File: src/rtl/multicast_router.sv
// multicast_router: a one-entry buffer that delivers each accepted item to
// every output selected by an address plus a per-bit don't-care mask.
// Each destination handshakes on its own. The item is released once the
// last selected destination has taken it.
module multicast_router #(
    parameter int DATA_W = 8,
    parameter int ADDR_W = 4,
    parameter int CNT_W  = 16
) (
    input  logic                     clk_i,
    input  logic                     rst_i,
    input  logic                     in_valid_i,
    output logic                     in_ready_o,
    input  logic [DATA_W-1:0]        in_data_i,
    input  logic [ADDR_W-1:0]        in_addr_i,
    input  logic [ADDR_W-1:0]        in_mask_i,
    output logic [(2**ADDR_W)-1:0]   out_valid_o,
    input  logic [(2**ADDR_W)-1:0]   out_ready_i,
    output logic [DATA_W-1:0]        out_data_o,
    output logic                     busy_o,
    output logic [CNT_W-1:0]         done_cnt_o
);

    localparam int N = 2**ADDR_W;

    typedef enum logic {
        ST_IDLE = 1'b0,
        ST_HOLD = 1'b1
    } state_t;

    state_t              state_q, state_d;
    logic [N-1:0]        pending_q, pending_d;
    logic [DATA_W-1:0]   data_q, data_d;
    logic [CNT_W-1:0]    done_q, done_d;

    logic [N-1:0]        dest_s;
    logic [N-1:0]        remain_s;
    logic                in_ready_s;
    logic                accept_s;
    logic                complete_s;

    // Decode the destination set: output j matches when every unmasked address bit agrees.
    always_comb begin
        dest_s = {N{1'b0}};
        for (int j = 0; j < N; j++) begin
            if (((ADDR_W'(j) ^ in_addr_i) & ~in_mask_i) == {ADDR_W{1'b0}}) begin
                dest_s[j] = 1'b1;
            end else begin
                dest_s[j] = 1'b0;
            end
        end
    end

    // Next-state logic: delivery clears, completion counting, and accept of a new item.
    always_comb begin
        remain_s   = pending_q & ~out_ready_i;
        in_ready_s = (remain_s == {N{1'b0}});
        accept_s   = in_valid_i & in_ready_s;
        complete_s = (state_q == ST_HOLD) & in_ready_s;

        if (accept_s) begin
            pending_d = dest_s;
            data_d    = in_data_i;
        end else begin
            pending_d = remain_s;
            data_d    = data_q;
        end

        if (complete_s && (done_q != {CNT_W{1'b1}})) begin
            done_d = done_q + CNT_W'(1);
        end else begin
            done_d = done_q;
        end

        if (pending_d != {N{1'b0}}) begin
            state_d = ST_HOLD;
        end else begin
            state_d = ST_IDLE;
        end
    end

    // State registers: reset discards any held item without counting it.
    always_ff @(posedge clk_i) begin
        if (rst_i) begin
            state_q   <= ST_IDLE;
            pending_q <= {N{1'b0}};
            data_q    <= {DATA_W{1'b0}};
            done_q    <= {CNT_W{1'b0}};
        end else begin
            state_q   <= state_d;
            pending_q <= pending_d;
            data_q    <= data_d;
            done_q    <= done_d;
        end
    end

    // in_ready stays combinational so a completing item can be replaced in the same cycle.
    assign in_ready_o  = in_ready_s;
    assign out_valid_o = pending_q;
    assign out_data_o  = data_q;
    assign busy_o      = (state_q == ST_HOLD);
    assign done_cnt_o  = done_q;

endmodule
File: config.mk
export PLATFORM = ihp-sg13g2
export DESIGN_NAME = multicast_router
export DESIGN_NICKNAME = d
export VERILOG_FILES = /design/src/rtl/multicast_router.sv
export SDC_FILE = /design/constraint.sdc
export NUM_CORES = 1
export LEC_CHECK = 0
export BUFFER_PORTS_ARGS = -buffer_cell sg13g2_buf_1
export CAP_MARGIN = 20
export CORE_ASPECT_RATIO = 0.75
export CORE_MARGIN = 22
export CORE_UTILIZATION = 35
export DETAILED_ROUTE_END_ITERATION = 7
export HOLD_SLACK_MARGIN = 0.08
export PLACE_DENSITY_LB_ADDON = 0.25
export SLEW_MARGIN = 20
export SYNTH_ARGS = -nofsm -noshare
export SYNTH_HDL_FRONTEND = slang
export SYNTH_SLANG_ARGS = --single-unit
File: constraint.sdc
create_clock -name clk_i -period 1.5 [get_ports clk_i]
set_input_delay 0.075 -clock clk_i [delete_from_list [all_inputs] [get_ports clk_i]]
set_output_delay 0.075 -clock clk_i [all_outputs]
set_load 0.005 [all_outputs]
==> qor.json, run 1 <==
{
  "detailed_routing": {
    "totalWireLength_microns": 9870,
    "dr_total_vias": 2250,
    "drt_pass1_iterations": 4,
    "route.antenna.remaining_nets": 0,
    "drcViolationCount": 0,
    "initial_drt_markers": 83,
    "viasPerCell": 5.41,
    "routed_wire_length_per_instance_microns": 23.7
  },
  "floorplanning": {
    "die_w_microns": 169,
    "die_y_microns": 138,
    "tapcell.inserted": 0,
    "die-area_sq_um": 23200,
    "fp-row-count": 24,
    "io-pin-count": 77,
    "core_region_area_sq_um": 11300,
    "initial_util_pct": 36.3
  },
  "placement": {
    "place_hpwl_microns": 7720,
    "pre_cts_slack_ns": 0.0891,
    "post_dp_cell_area_sq_um": 4940,
    "portBuffers": 76,
    "finalWeightedCongestion": 0.557
  },
  "logic_synthesis": {
    "synth_area_sq_um": 4090,
    "yosysWarnings": 1,
    "synthMuxAreaShare_pct": 5.32,
    "dominant_combinational_cell_family_by_area_after_synthesis": "simple AND/OR/NAND/NOR gates",
    "synth.top_cells.by_area": "sg13g2_dfrbpq_1 49%, sg13g2_nand4_1 6.6%, sg13g2_a21oi_1 6.0%, sg13g2_nor2_1 5.5%, sg13g2_mux2_1 5.3%",
    "synth_largest_type_area_fraction_pct": 49.1,
    "synth_top_cell_by_area": "sg13g2_dfrbpq_1",
    "synth_xor_area_share_pct": 0.355,
    "synth-seq-cells": 41,
    "synth_compound_area_share_pct": 10.3,
    "synth_cells": 254,
    "yosys.cell_types.count": 30,
    "post_synth_and_or_nand_nor_area_fraction_pct": 28.8,
    "synth_seq_area_share_pct": 49.1,
    "avgSynthCellArea_sq_um": 16.1
  },
  "pwr": {
    "switching_share_pct": 21.6,
    "p_int_uw": 1980,
    "total_leakage_power_uw": 0.380,
    "peakVddDrop_mv": 4.50,
    "pwr-share-seq_pct": 62.7,
    "netSwitchingPower_uw": 545,
    "powerDensity_nw_per_um2": 455,
    "share_of_total_power_in_combinational_logic_pct": 17.5,
    "totalPowerFinal_uw": 2530,
    "power.share.clock_pct": 19.9
  },
  "clock_tree": {
    "clk_pin_slew_worst_paths_ns": 0.04,
    "tritoncts_num_sinks": 41,
    "htree_levels": 3,
    "worstSkewPairLatency_ns": 0.23,
    "cts_made_buffers": 9,
    "tritoncts": "built",
    "ctsLongestPathBuffers": 2,
    "cts.root.buffer_cell": "sg13g2_buf_4"
  },
  "timing": {
    "finalMaxSlewViolations": 0,
    "setup_violations": 0,
    "timing.fmax_ghz": 0.669,
    "rsz0062_at_grt": "yes",
    "clock_skew_ns": 0.00509,
    "hold_viol": 0,
    "post_layout_minimum_cycle_time_ns": 1.50,
    "tightestPinTransition_ns": 0.227,
    "finalWorstSetupSlack_ns": 0.00494,
    "totalNegativeSetupSlack_ns": 0,
    "pins_over_their_fanout_limit": 0,
    "period_utilization_pct": 99.7,
    "finalHoldWorstSlack_ns": 0.113,
    "timing.slew.headroom_pct": 90.9
  },
  "layout": {
    "fin_area_sq_um": 5560,
    "final_net_count": 446,
    "antenna-diode-count": 0,
    "post_route_cells_drive_above_1_share_pct": 5.29,
    "synthToLayoutAreaGrowth_pct": 35.8
  },
  "worst_setup_path": {
    "worst-setup-path-type": "primary input to register",
    "cpMaxStageDelayCell": "sg13g2_dlygate4sd3_1",
    "setup.worst_path.end_class": "register",
    "critPathRequiredTime_ns": 1.62,
    "critical_path.startpoint_type": "primary input",
    "cp_cell_sequence": "dlygate4sd3_1 > buf_1 > nand2b_1 > nand4_1 > or4_1 > buf_4 > buf_2 > nor4_2 > mux2_1",
    "crit_arrival_ns": 1.61,
    "critical_path.max_fanout": 8,
    "worstPathBufferInverterCount": 4,
    "critical_path.top_delay_family": "simple AND/OR/NAND/NOR gates",
    "cpPeakStageDelay_ns": 0.35
  },
  "global_routing": {
    "antenna_violations_before_repair": 0,
    "groute.usage.overall_pct": 5.64,
    "first_global_vias": 2375,
    "grt_start_max_net_pins": 9,
    "gr-total-overflow": 0,
    "grt_first_pass_wirelength_microns": 14600
  },
  "run": {
    "maxcap_viol_count": 0
  },
  "min_path": {
    "hp_class": "primary input to register"
  },
  "status": {
    "status": "complete, no violations"
  }
}
==> power by group through the flow <==
stage	Combinational, uW	Sequential [uW]	Clock (uW)
finish	442	1590	502
floorplan	258	1600	0
global placement	364	1600	0
global route	484	1590	570
detailed placement	366	1600	0
CTS	400	1580	524
==> stage by stage <==
| step | std cells | utilization [%] |
|---|---|---|
| 2_1_floorplan | 294 | - |
| 3_3_place_gp | 377 | 43.8 |
| 3_5_place_dp | 377 | 43.8 |
| 4_1_cts | 415 | 48.5 |
| 5_1_grt | 416 | 49.3 |
| 6_report | 416 | 49.3 |
==> registers in the layout, summed over array words and instances, names as in the netlist <==
| register | cells |
|---|---|
| out_data_o | 8 |
| out_valid_o | 16 |
| done_cnt_o | 16 |
| busy_o | 1 |
==> placed cells by master (no fill, tap or decap), types with 12 or more instances in the layout <==
cell type	n
sg13g2_nor2_1	31
sg13g2_dfrbpq_1	41
sg13g2_a21oi_1	27
sg13g2_nand3_1	13
sg13g2_tiehi	41
sg13g2_nand2b_1	16
sg13g2_dlygate4sd3_1	22
sg13g2_buf_1	95
sg13g2_mux2_1	12
sg13g2_nand4_1	25
sg13g2_inv_1	18
sg13g2_o21ai_1	12
==> kinds of logic after synthesis <==
group / Yosys count
AND/OR/NAND/NOR: 126
multiplexers: 12
XOR/XNOR: 1
flip-flops: 41
buffers and inverters: 29
other: 1
AO/OA/AOI/OAI: 44
==> layout make-up <==
type,instances,area [sq um]
clock buffers,9,131
clock inverters,7,38.1
fillers,677,5720
inverters,12,67.1
multi-input cells,183,1890
flip-flops and latches,41,2010
tie cells,41,298
repair buffers,123,1130
==> per-layer routing <==
layer	routed length (microns)	GRT usage (%)	vias up
Metal1	-	-	1217
Metal2	4760	12.0	1014
Metal3	5030	10.6	19
Metal4	71	0	0
Metal5	0	0	-
==> repair_timing <==
item / in CTS / in global routing
setup endpoints to repair: 0 / 5
setup buffers: 0 / 1
hold buffers: 22 / 0
resized for setup: 0 / 9
endpoints found under the hold margin: 22 / 0
==> tightest hold or removal path: stages <==
cell,delay (ns)
sg13g2_buf_1,0.05
sg13g2_nand2b_1,0.10
sg13g2_a21oi_1,0.08
==> cell usage after synthesis <==
cell type / instances
sg13g2_xor2_1: 1
sg13g2_or3_1: 1
sg13g2_or4_1: 1
sg13g2_buf_4: 2
sg13g2_nand4_1: 25
sg13g2_nor3_2: 1
sg13g2_nor2b_1: 11
sg13g2_and2_1: 3
sg13g2_nor3_1: 8
sg13g2_dfrbpq_1: 41
sg13g2_nand2_1: 3
sg13g2_nor2_1: 31
sg13g2_inv_2: 1
sg13g2_and4_1: 3
sg13g2_nand3_1: 13
sg13g2_or2_1: 1
sg13g2_nand2b_1: 16
sg13g2_and3_1: 1
sg13g2_buf_8: 2
sg13g2_a22oi_1: 1
sg13g2_nor4_1: 7
sg13g2_buf_1: 10
sg13g2_o21ai_1: 12
sg13g2_buf_2: 3
sg13g2_a221oi_1: 4
sg13g2_a21oi_1: 27
sg13g2_mux2_1: 12
sg13g2_nand3b_1: 1
sg13g2_tiehi: 1
sg13g2_inv_1: 11
==> worst paths after layout <==
check	from	to	slack [ns]	depth (start not counted)
min reg2reg	out_data_o[0]	out_data_o[0]	0.32	2
min	out_ready_i[13]	out_valid_o[13]	0.11	3
max reg2reg	out_valid_o[12]	done_cnt_o[9]	0.08	7
max	out_ready_i[4]	done_cnt_o[9]	0.005	9
(Power assumes the default switching activity.)
==> run 2, diff against run 1 <==
- ABC_AREA: default -> 1
==> run 2 against run 1 <==
The flow now finishes with violations (negative setup slack). Clock power rose by 1%. First-iteration DRC count grew 52%. Die area is 0.13% higher. Setup slack got worse by 0.052 ns. Sequential power barely moved. Worst hold slack got worse by 0.018 ns. Critical endpoint is now done_cnt_o[1]. Highest routed layer is now Metal5.
==> qor.json, run 2 <==
{
  "status": {
    "status": "finished with violations",
    "failed_checks": "negative setup slack"
  },
  "placement": {
    "place_hpwl": {"value": 8070, "unit": "microns", "change": "+4.5%"},
    "post_dp_cell_area": {"value": 5120, "unit": "sq um", "change": "+3.6%"},
    "placed_cells_incl_taps": {"value": 443, "change": "+18%"},
    "finalWeightedCongestion": {"value": 0.522, "change": "-6.4%"},
    "portBuffers": {"value": 76, "change": "unchanged"}
  },
  "logic_synthesis": {
    "dominant_combinational_cell_family_by_area_after_synthesis": "simple AND/OR/NAND/NOR gates",
    "post_synth_most_frequent_cells": "62 x sg13g2_nand2_1, 41 x sg13g2_dfrbpq_1, 41 x sg13g2_inv_1",
    "synth_cells": {"value": 300, "change": "+18%"},
    "yosys.cell_types.count": {"value": 19, "change": "-37%"},
    "synth.top_cells.by_area": "sg13g2_dfrbpq_1 49%, sg13g2_nand2_1 11%, sg13g2_a21oi_1 7.5%, sg13g2_nor2_1 5.8%, sg13g2_inv_1 5.4%",
    "synth-seq-cells": {"value": 41, "change": "unchanged"},
    "avgSynthCellArea": {"value": 13.7, "unit": "sq um", "change": "-15%"},
    "post_synth_and_or_nand_nor_area_fraction": {"value": 32.4, "unit": "%", "change": "+3.6 points"},
    "yosysWarnings": {"value": 1, "change": "unchanged"},
    "synth_seq_area_share": {"value": 49.0, "unit": "%", "change": "-0.085 points"},
    "synth_top_flop_cell": "sg13g2_dfrbpq_1",
    "synth_area": {"value": 4100, "unit": "sq um", "change": "+0.18%"},
    "synth_compound_area_share": {"value": 10.4, "unit": "%", "change": "+0.023 points"},
    "synth_xor_area_share": {"value": 0.354, "unit": "%", "change": "-0.00062 points"},
    "synth_most_common_cell": "sg13g2_nand2_1",
    "synth_top_cell_by_area": "sg13g2_dfrbpq_1",
    "synthMuxAreaShare": {"value": 0, "unit": "%", "change": "-5.3 points"},
    "synth_largest_type_area_fraction": {"value": 49.0, "unit": "%", "change": "-0.085 points"}
  },
  "clock_tree": {
    "cts.root.buffer_cell": "sg13g2_buf_4",
    "tritoncts_num_sinks": {"value": 41, "change": "unchanged"},
    "ctsLongestPathBuffers": {"value": 2, "change": "unchanged"},
    "htree_levels": {"value": 3, "change": "unchanged"},
    "worstSkewPairLatency": {"value": 0.23, "unit": "ns", "change": "about the same"},
    "tritoncts": "built",
    "clk_pin_slew_worst_paths": {"value": 0.05, "unit": "ns", "change": "about the same"},
    "cts_made_buffers": {"value": 9, "change": "unchanged"}
  },
  "timing": {
    "clock_skew": {"value": 0.00843, "unit": "ns", "change": "+0.00334 ns"},
    "pins_over_their_fanout_limit": {"value": 0, "change": "unchanged"},
    "timing.slew.headroom": {"value": 90.5, "unit": "%", "change": "-0.40 points"},
    "finalWorstSetupSlack": {"value": -0.0474, "unit": "ns", "change": "-0.0523 ns"},
    "post_layout_minimum_cycle_time": {"value": 1.55, "unit": "ns", "change": "+0.0523 ns"},
    "tightestPinTransition": {"value": 0.237, "unit": "ns", "change": "+0.0101 ns"},
    "rsz0062_at_grt": "yes",
    "period_utilization": {"value": 103, "unit": "%", "change": "+3.5 points"},
    "hold_viol": {"value": 0, "change": "unchanged"},
    "totalNegativeSetupSlack": {"value": -0.210, "unit": "ns", "change": "-0.210 ns"},
    "timing.fmax": {"value": 0.646, "unit": "GHz", "change": "-3.4%"},
    "finalMaxSlewViolations": {"value": 0, "change": "unchanged"},
    "setup_violations": {"value": 11, "change": "+11"}
  },
  "floorplanning": {
    "die_w": {"value": 169, "unit": "microns", "change": "about the same"},
    "io-pin-count": {"value": 77, "change": "unchanged"},
    "die_y": {"value": 138, "unit": "microns", "change": "about the same"},
    "core_region_area": {"value": 11300, "unit": "sq um", "change": "+0.39%"},
    "tapcell.inserted": {"value": 0, "change": "unchanged"},
    "initial_util": {"value": 36.2, "unit": "%", "change": "-0.075 points"},
    "fp-row-count": {"value": 24, "change": "unchanged"},
    "die-area": {"value": 23300, "unit": "sq um", "change": "+0.13%"}
  },
  "layout": {
    "post_route_cells_drive_above_1_share": {"value": 7.99, "unit": "%", "change": "+2.7 points"},
    "antenna-diode-count": {"value": 0, "change": "unchanged"},
    "layout.filler_cells": {"value": 727, "change": "+7.4%"},
    "multiInputGateArea": {"value": 1840, "unit": "sq um", "change": "-2.8%"},
    "layoutNonFillerInstCount": {"value": 488, "change": "+17%"},
    "post-route-util": {"value": 50.6, "unit": "%", "change": "+1.3 points"},
    "layout_commonest_cell": "sg13g2_buf_1",
    "sequential_cell_area": {"value": 2010, "unit": "sq um", "change": "+0.18%"},
    "mostFrequentLayoutCells": "119 x sg13g2_buf_1, 50 x sg13g2_nand2_1, 48 x sg13g2_inv_1",
    "fin_area": {"value": 5730, "unit": "sq um", "change": "+3.1%"},
    "final_net_count": {"value": 518, "change": "+16%"},
    "synthToLayoutAreaGrowth_pct": 39.8
  },
  "pwr": {
    "powerDensity": {"value": 447, "unit": "nW/um^2", "change": "-1.7%"},
    "peakVddDrop": {"value": 6.09, "unit": "mV", "change": "+35%"},
    "p_int": {"value": 2010, "unit": "uW", "change": "+1.1%"},
    "switching_share": {"value": 21.7, "unit": "%", "change": "+0.18 points"},
    "total_leakage_power": {"value": 0.362, "unit": "uW", "change": "-4.7%"},
    "totalPowerFinal": {"value": 2560, "unit": "uW", "change": "+1.4%"},
    "share_of_total_power_in_combinational_logic": {"value": 17.1, "unit": "%", "change": "-0.4 points"},
    "pwr-share-seq": {"value": 63.1, "unit": "%", "change": "+0.4 points"},
    "power.share.clock": {"value": 19.8, "unit": "%", "change": "about the same"},
    "netSwitchingPower": {"value": 557, "unit": "uW", "change": "+2.2%"}
  },
  "global_routing": {
    "grt_start_max_net_pins": {"value": 9, "change": "unchanged"},
    "grt_first_pass_wirelength": {"value": 15500, "unit": "microns", "change": "+6.4%"},
    "antenna_violations_before_repair": {"value": 0, "change": "unchanged"},
    "gr-total-overflow": {"value": 0, "change": "unchanged"},
    "first_global_vias": {"value": 2496, "change": "+5.1%"},
    "groute.usage.overall": {"value": 5.92, "unit": "%", "change": "+0.28 points"}
  },
  "detailed_routing": {
    "dr_total_vias": {"value": 2471, "change": "+9.8%"},
    "metal2Wirelength": {"value": 5230, "unit": "microns", "change": "+9.8%"},
    "drt_pass1_iterations": {"value": 4, "change": "unchanged"},
    "viasPerCell": {"value": 5.06, "change": "-6.4%"},
    "dr_wl_metal4": {"value": 187, "unit": "microns", "change": "+160%"},
    "routed-wl-metal3": {"value": 4900, "unit": "microns", "change": "-2.6%"},
    "drcViolationCount": {"value": 0, "change": "unchanged"},
    "route.antenna.remaining_nets": {"value": 0, "change": "unchanged"},
    "initial_drt_markers": {"value": 126, "change": "+52%"},
    "routed_wire_length_per_instance": {"value": 21.2, "unit": "microns", "change": "-11%"},
    "totalWireLength": {"value": 10400, "unit": "microns", "change": "+4.9%"}
  },
  "worst_setup_path": {
    "worst-setup-path-type": "register to register",
    "crit_arrival": {"value": 1.66, "unit": "ns", "change": "+0.05 ns"},
    "critical_path.max_fanout": {"value": 5, "change": "-3"},
    "setup.worst_path.end_class": "register",
    "critPathRequiredTime": {"value": 1.61, "unit": "ns", "change": "about the same"},
    "critical_path.startpoint_type": "register"
  },
  "min_path": {
    "hp_class": "primary input to register"
  },
  "run": {
    "maxcap_viol_count": {"value": 0, "change": "unchanged"}
  }
}
run 2: layout make-up:
| class | count | share of cell area (%) |
|---|---|---|
| Clock buffer | 9 | 2.28 |
| Clock inverter | 7 | 0.665 |
| Inverter | 41 | 3.89 |
| Multi-Input combinational cell | 207 | 32.0 |
| Sequential cell | 41 | 35.1 |
| Tie cell | 41 | 5.19 |
| Timing Repair Buffer | 142 | 20.9 |
run 2: logic make-up (layout without fill, tap and decap cells):
family,after synthesis,after routing
AND/OR/NAND/NOR,160,160
flip-flops,41,41
AO/OA/AOI/OAI,46,46
XOR/XNOR,1,1
other,1,41
buffers and inverters,51,199
run 2: metal layers:
metal   vias up  share of wire [%]  track usage [%]
Metal1     1335                  -                -
Metal2     1085                 51             13.8
Metal3       48                 47             10.3
Metal4        3                1.8                0
Metal5        -               0.31                0
run 2: through the flow:
stage	hold WS (ns)	setup WS, ns
4_1_cts	0.0844	-0.0208
5_1_grt	0.0884	-0.184
6_report	0.0949	-0.0474
3_5_place_dp	0.242	-0.0996
2_1_floorplan	0.174	-0.0406
3_3_place_gp	0.240	0.00714
run 2: path summary, 6_finish.rpt:
kind                     end       startpoint  slack [ns]  cells after the start
max            done_cnt_o[1]    done_cnt_o[1]       -0.05                     11
min          out_valid_o[12]  out_ready_i[12]        0.09                      3
max reg2reg    done_cnt_o[1]    done_cnt_o[1]       -0.05                     11
min reg2reg    done_cnt_o[8]    done_cnt_o[8]        0.31                      2
run 2: timing repair:
item / 4_1_cts / 5_1_grt
setup endpoints to repair: 12 / 17
pin swaps: 4 / 2
gates resized for setup: 9 / 15
setup buffers: 7 / 5
endpoints found under the hold margin: 15 / 2
hold buffers: 15 / 2
run 2: worst max-delay path: stages, from the launching register on:
cell             delay (ns)
sg13g2_dfrbpq_2        0.19
sg13g2_nand3_1         0.12
sg13g2_nor3_2          0.10
sg13g2_nand4_1         0.17
sg13g2_nor3_2          0.16
sg13g2_nand3_1         0.15
sg13g2_nor2_2          0.08
sg13g2_nand3_1         0.14
sg13g2_buf_2           0.14
sg13g2_nand3_1         0.07
sg13g2_nand2_1         0.06
sg13g2_nor2_1          0.06
run 2: power by group through the flow:
stage,Sequential [uW],Clock [uW],Combinational (uW)
final,1620,509,438
after CTS,1620,531,422
after floorplan,1640,0,223
after global placement,1630,0,387
after detailed placement,1640,0,393
after global routing,1620,572,495
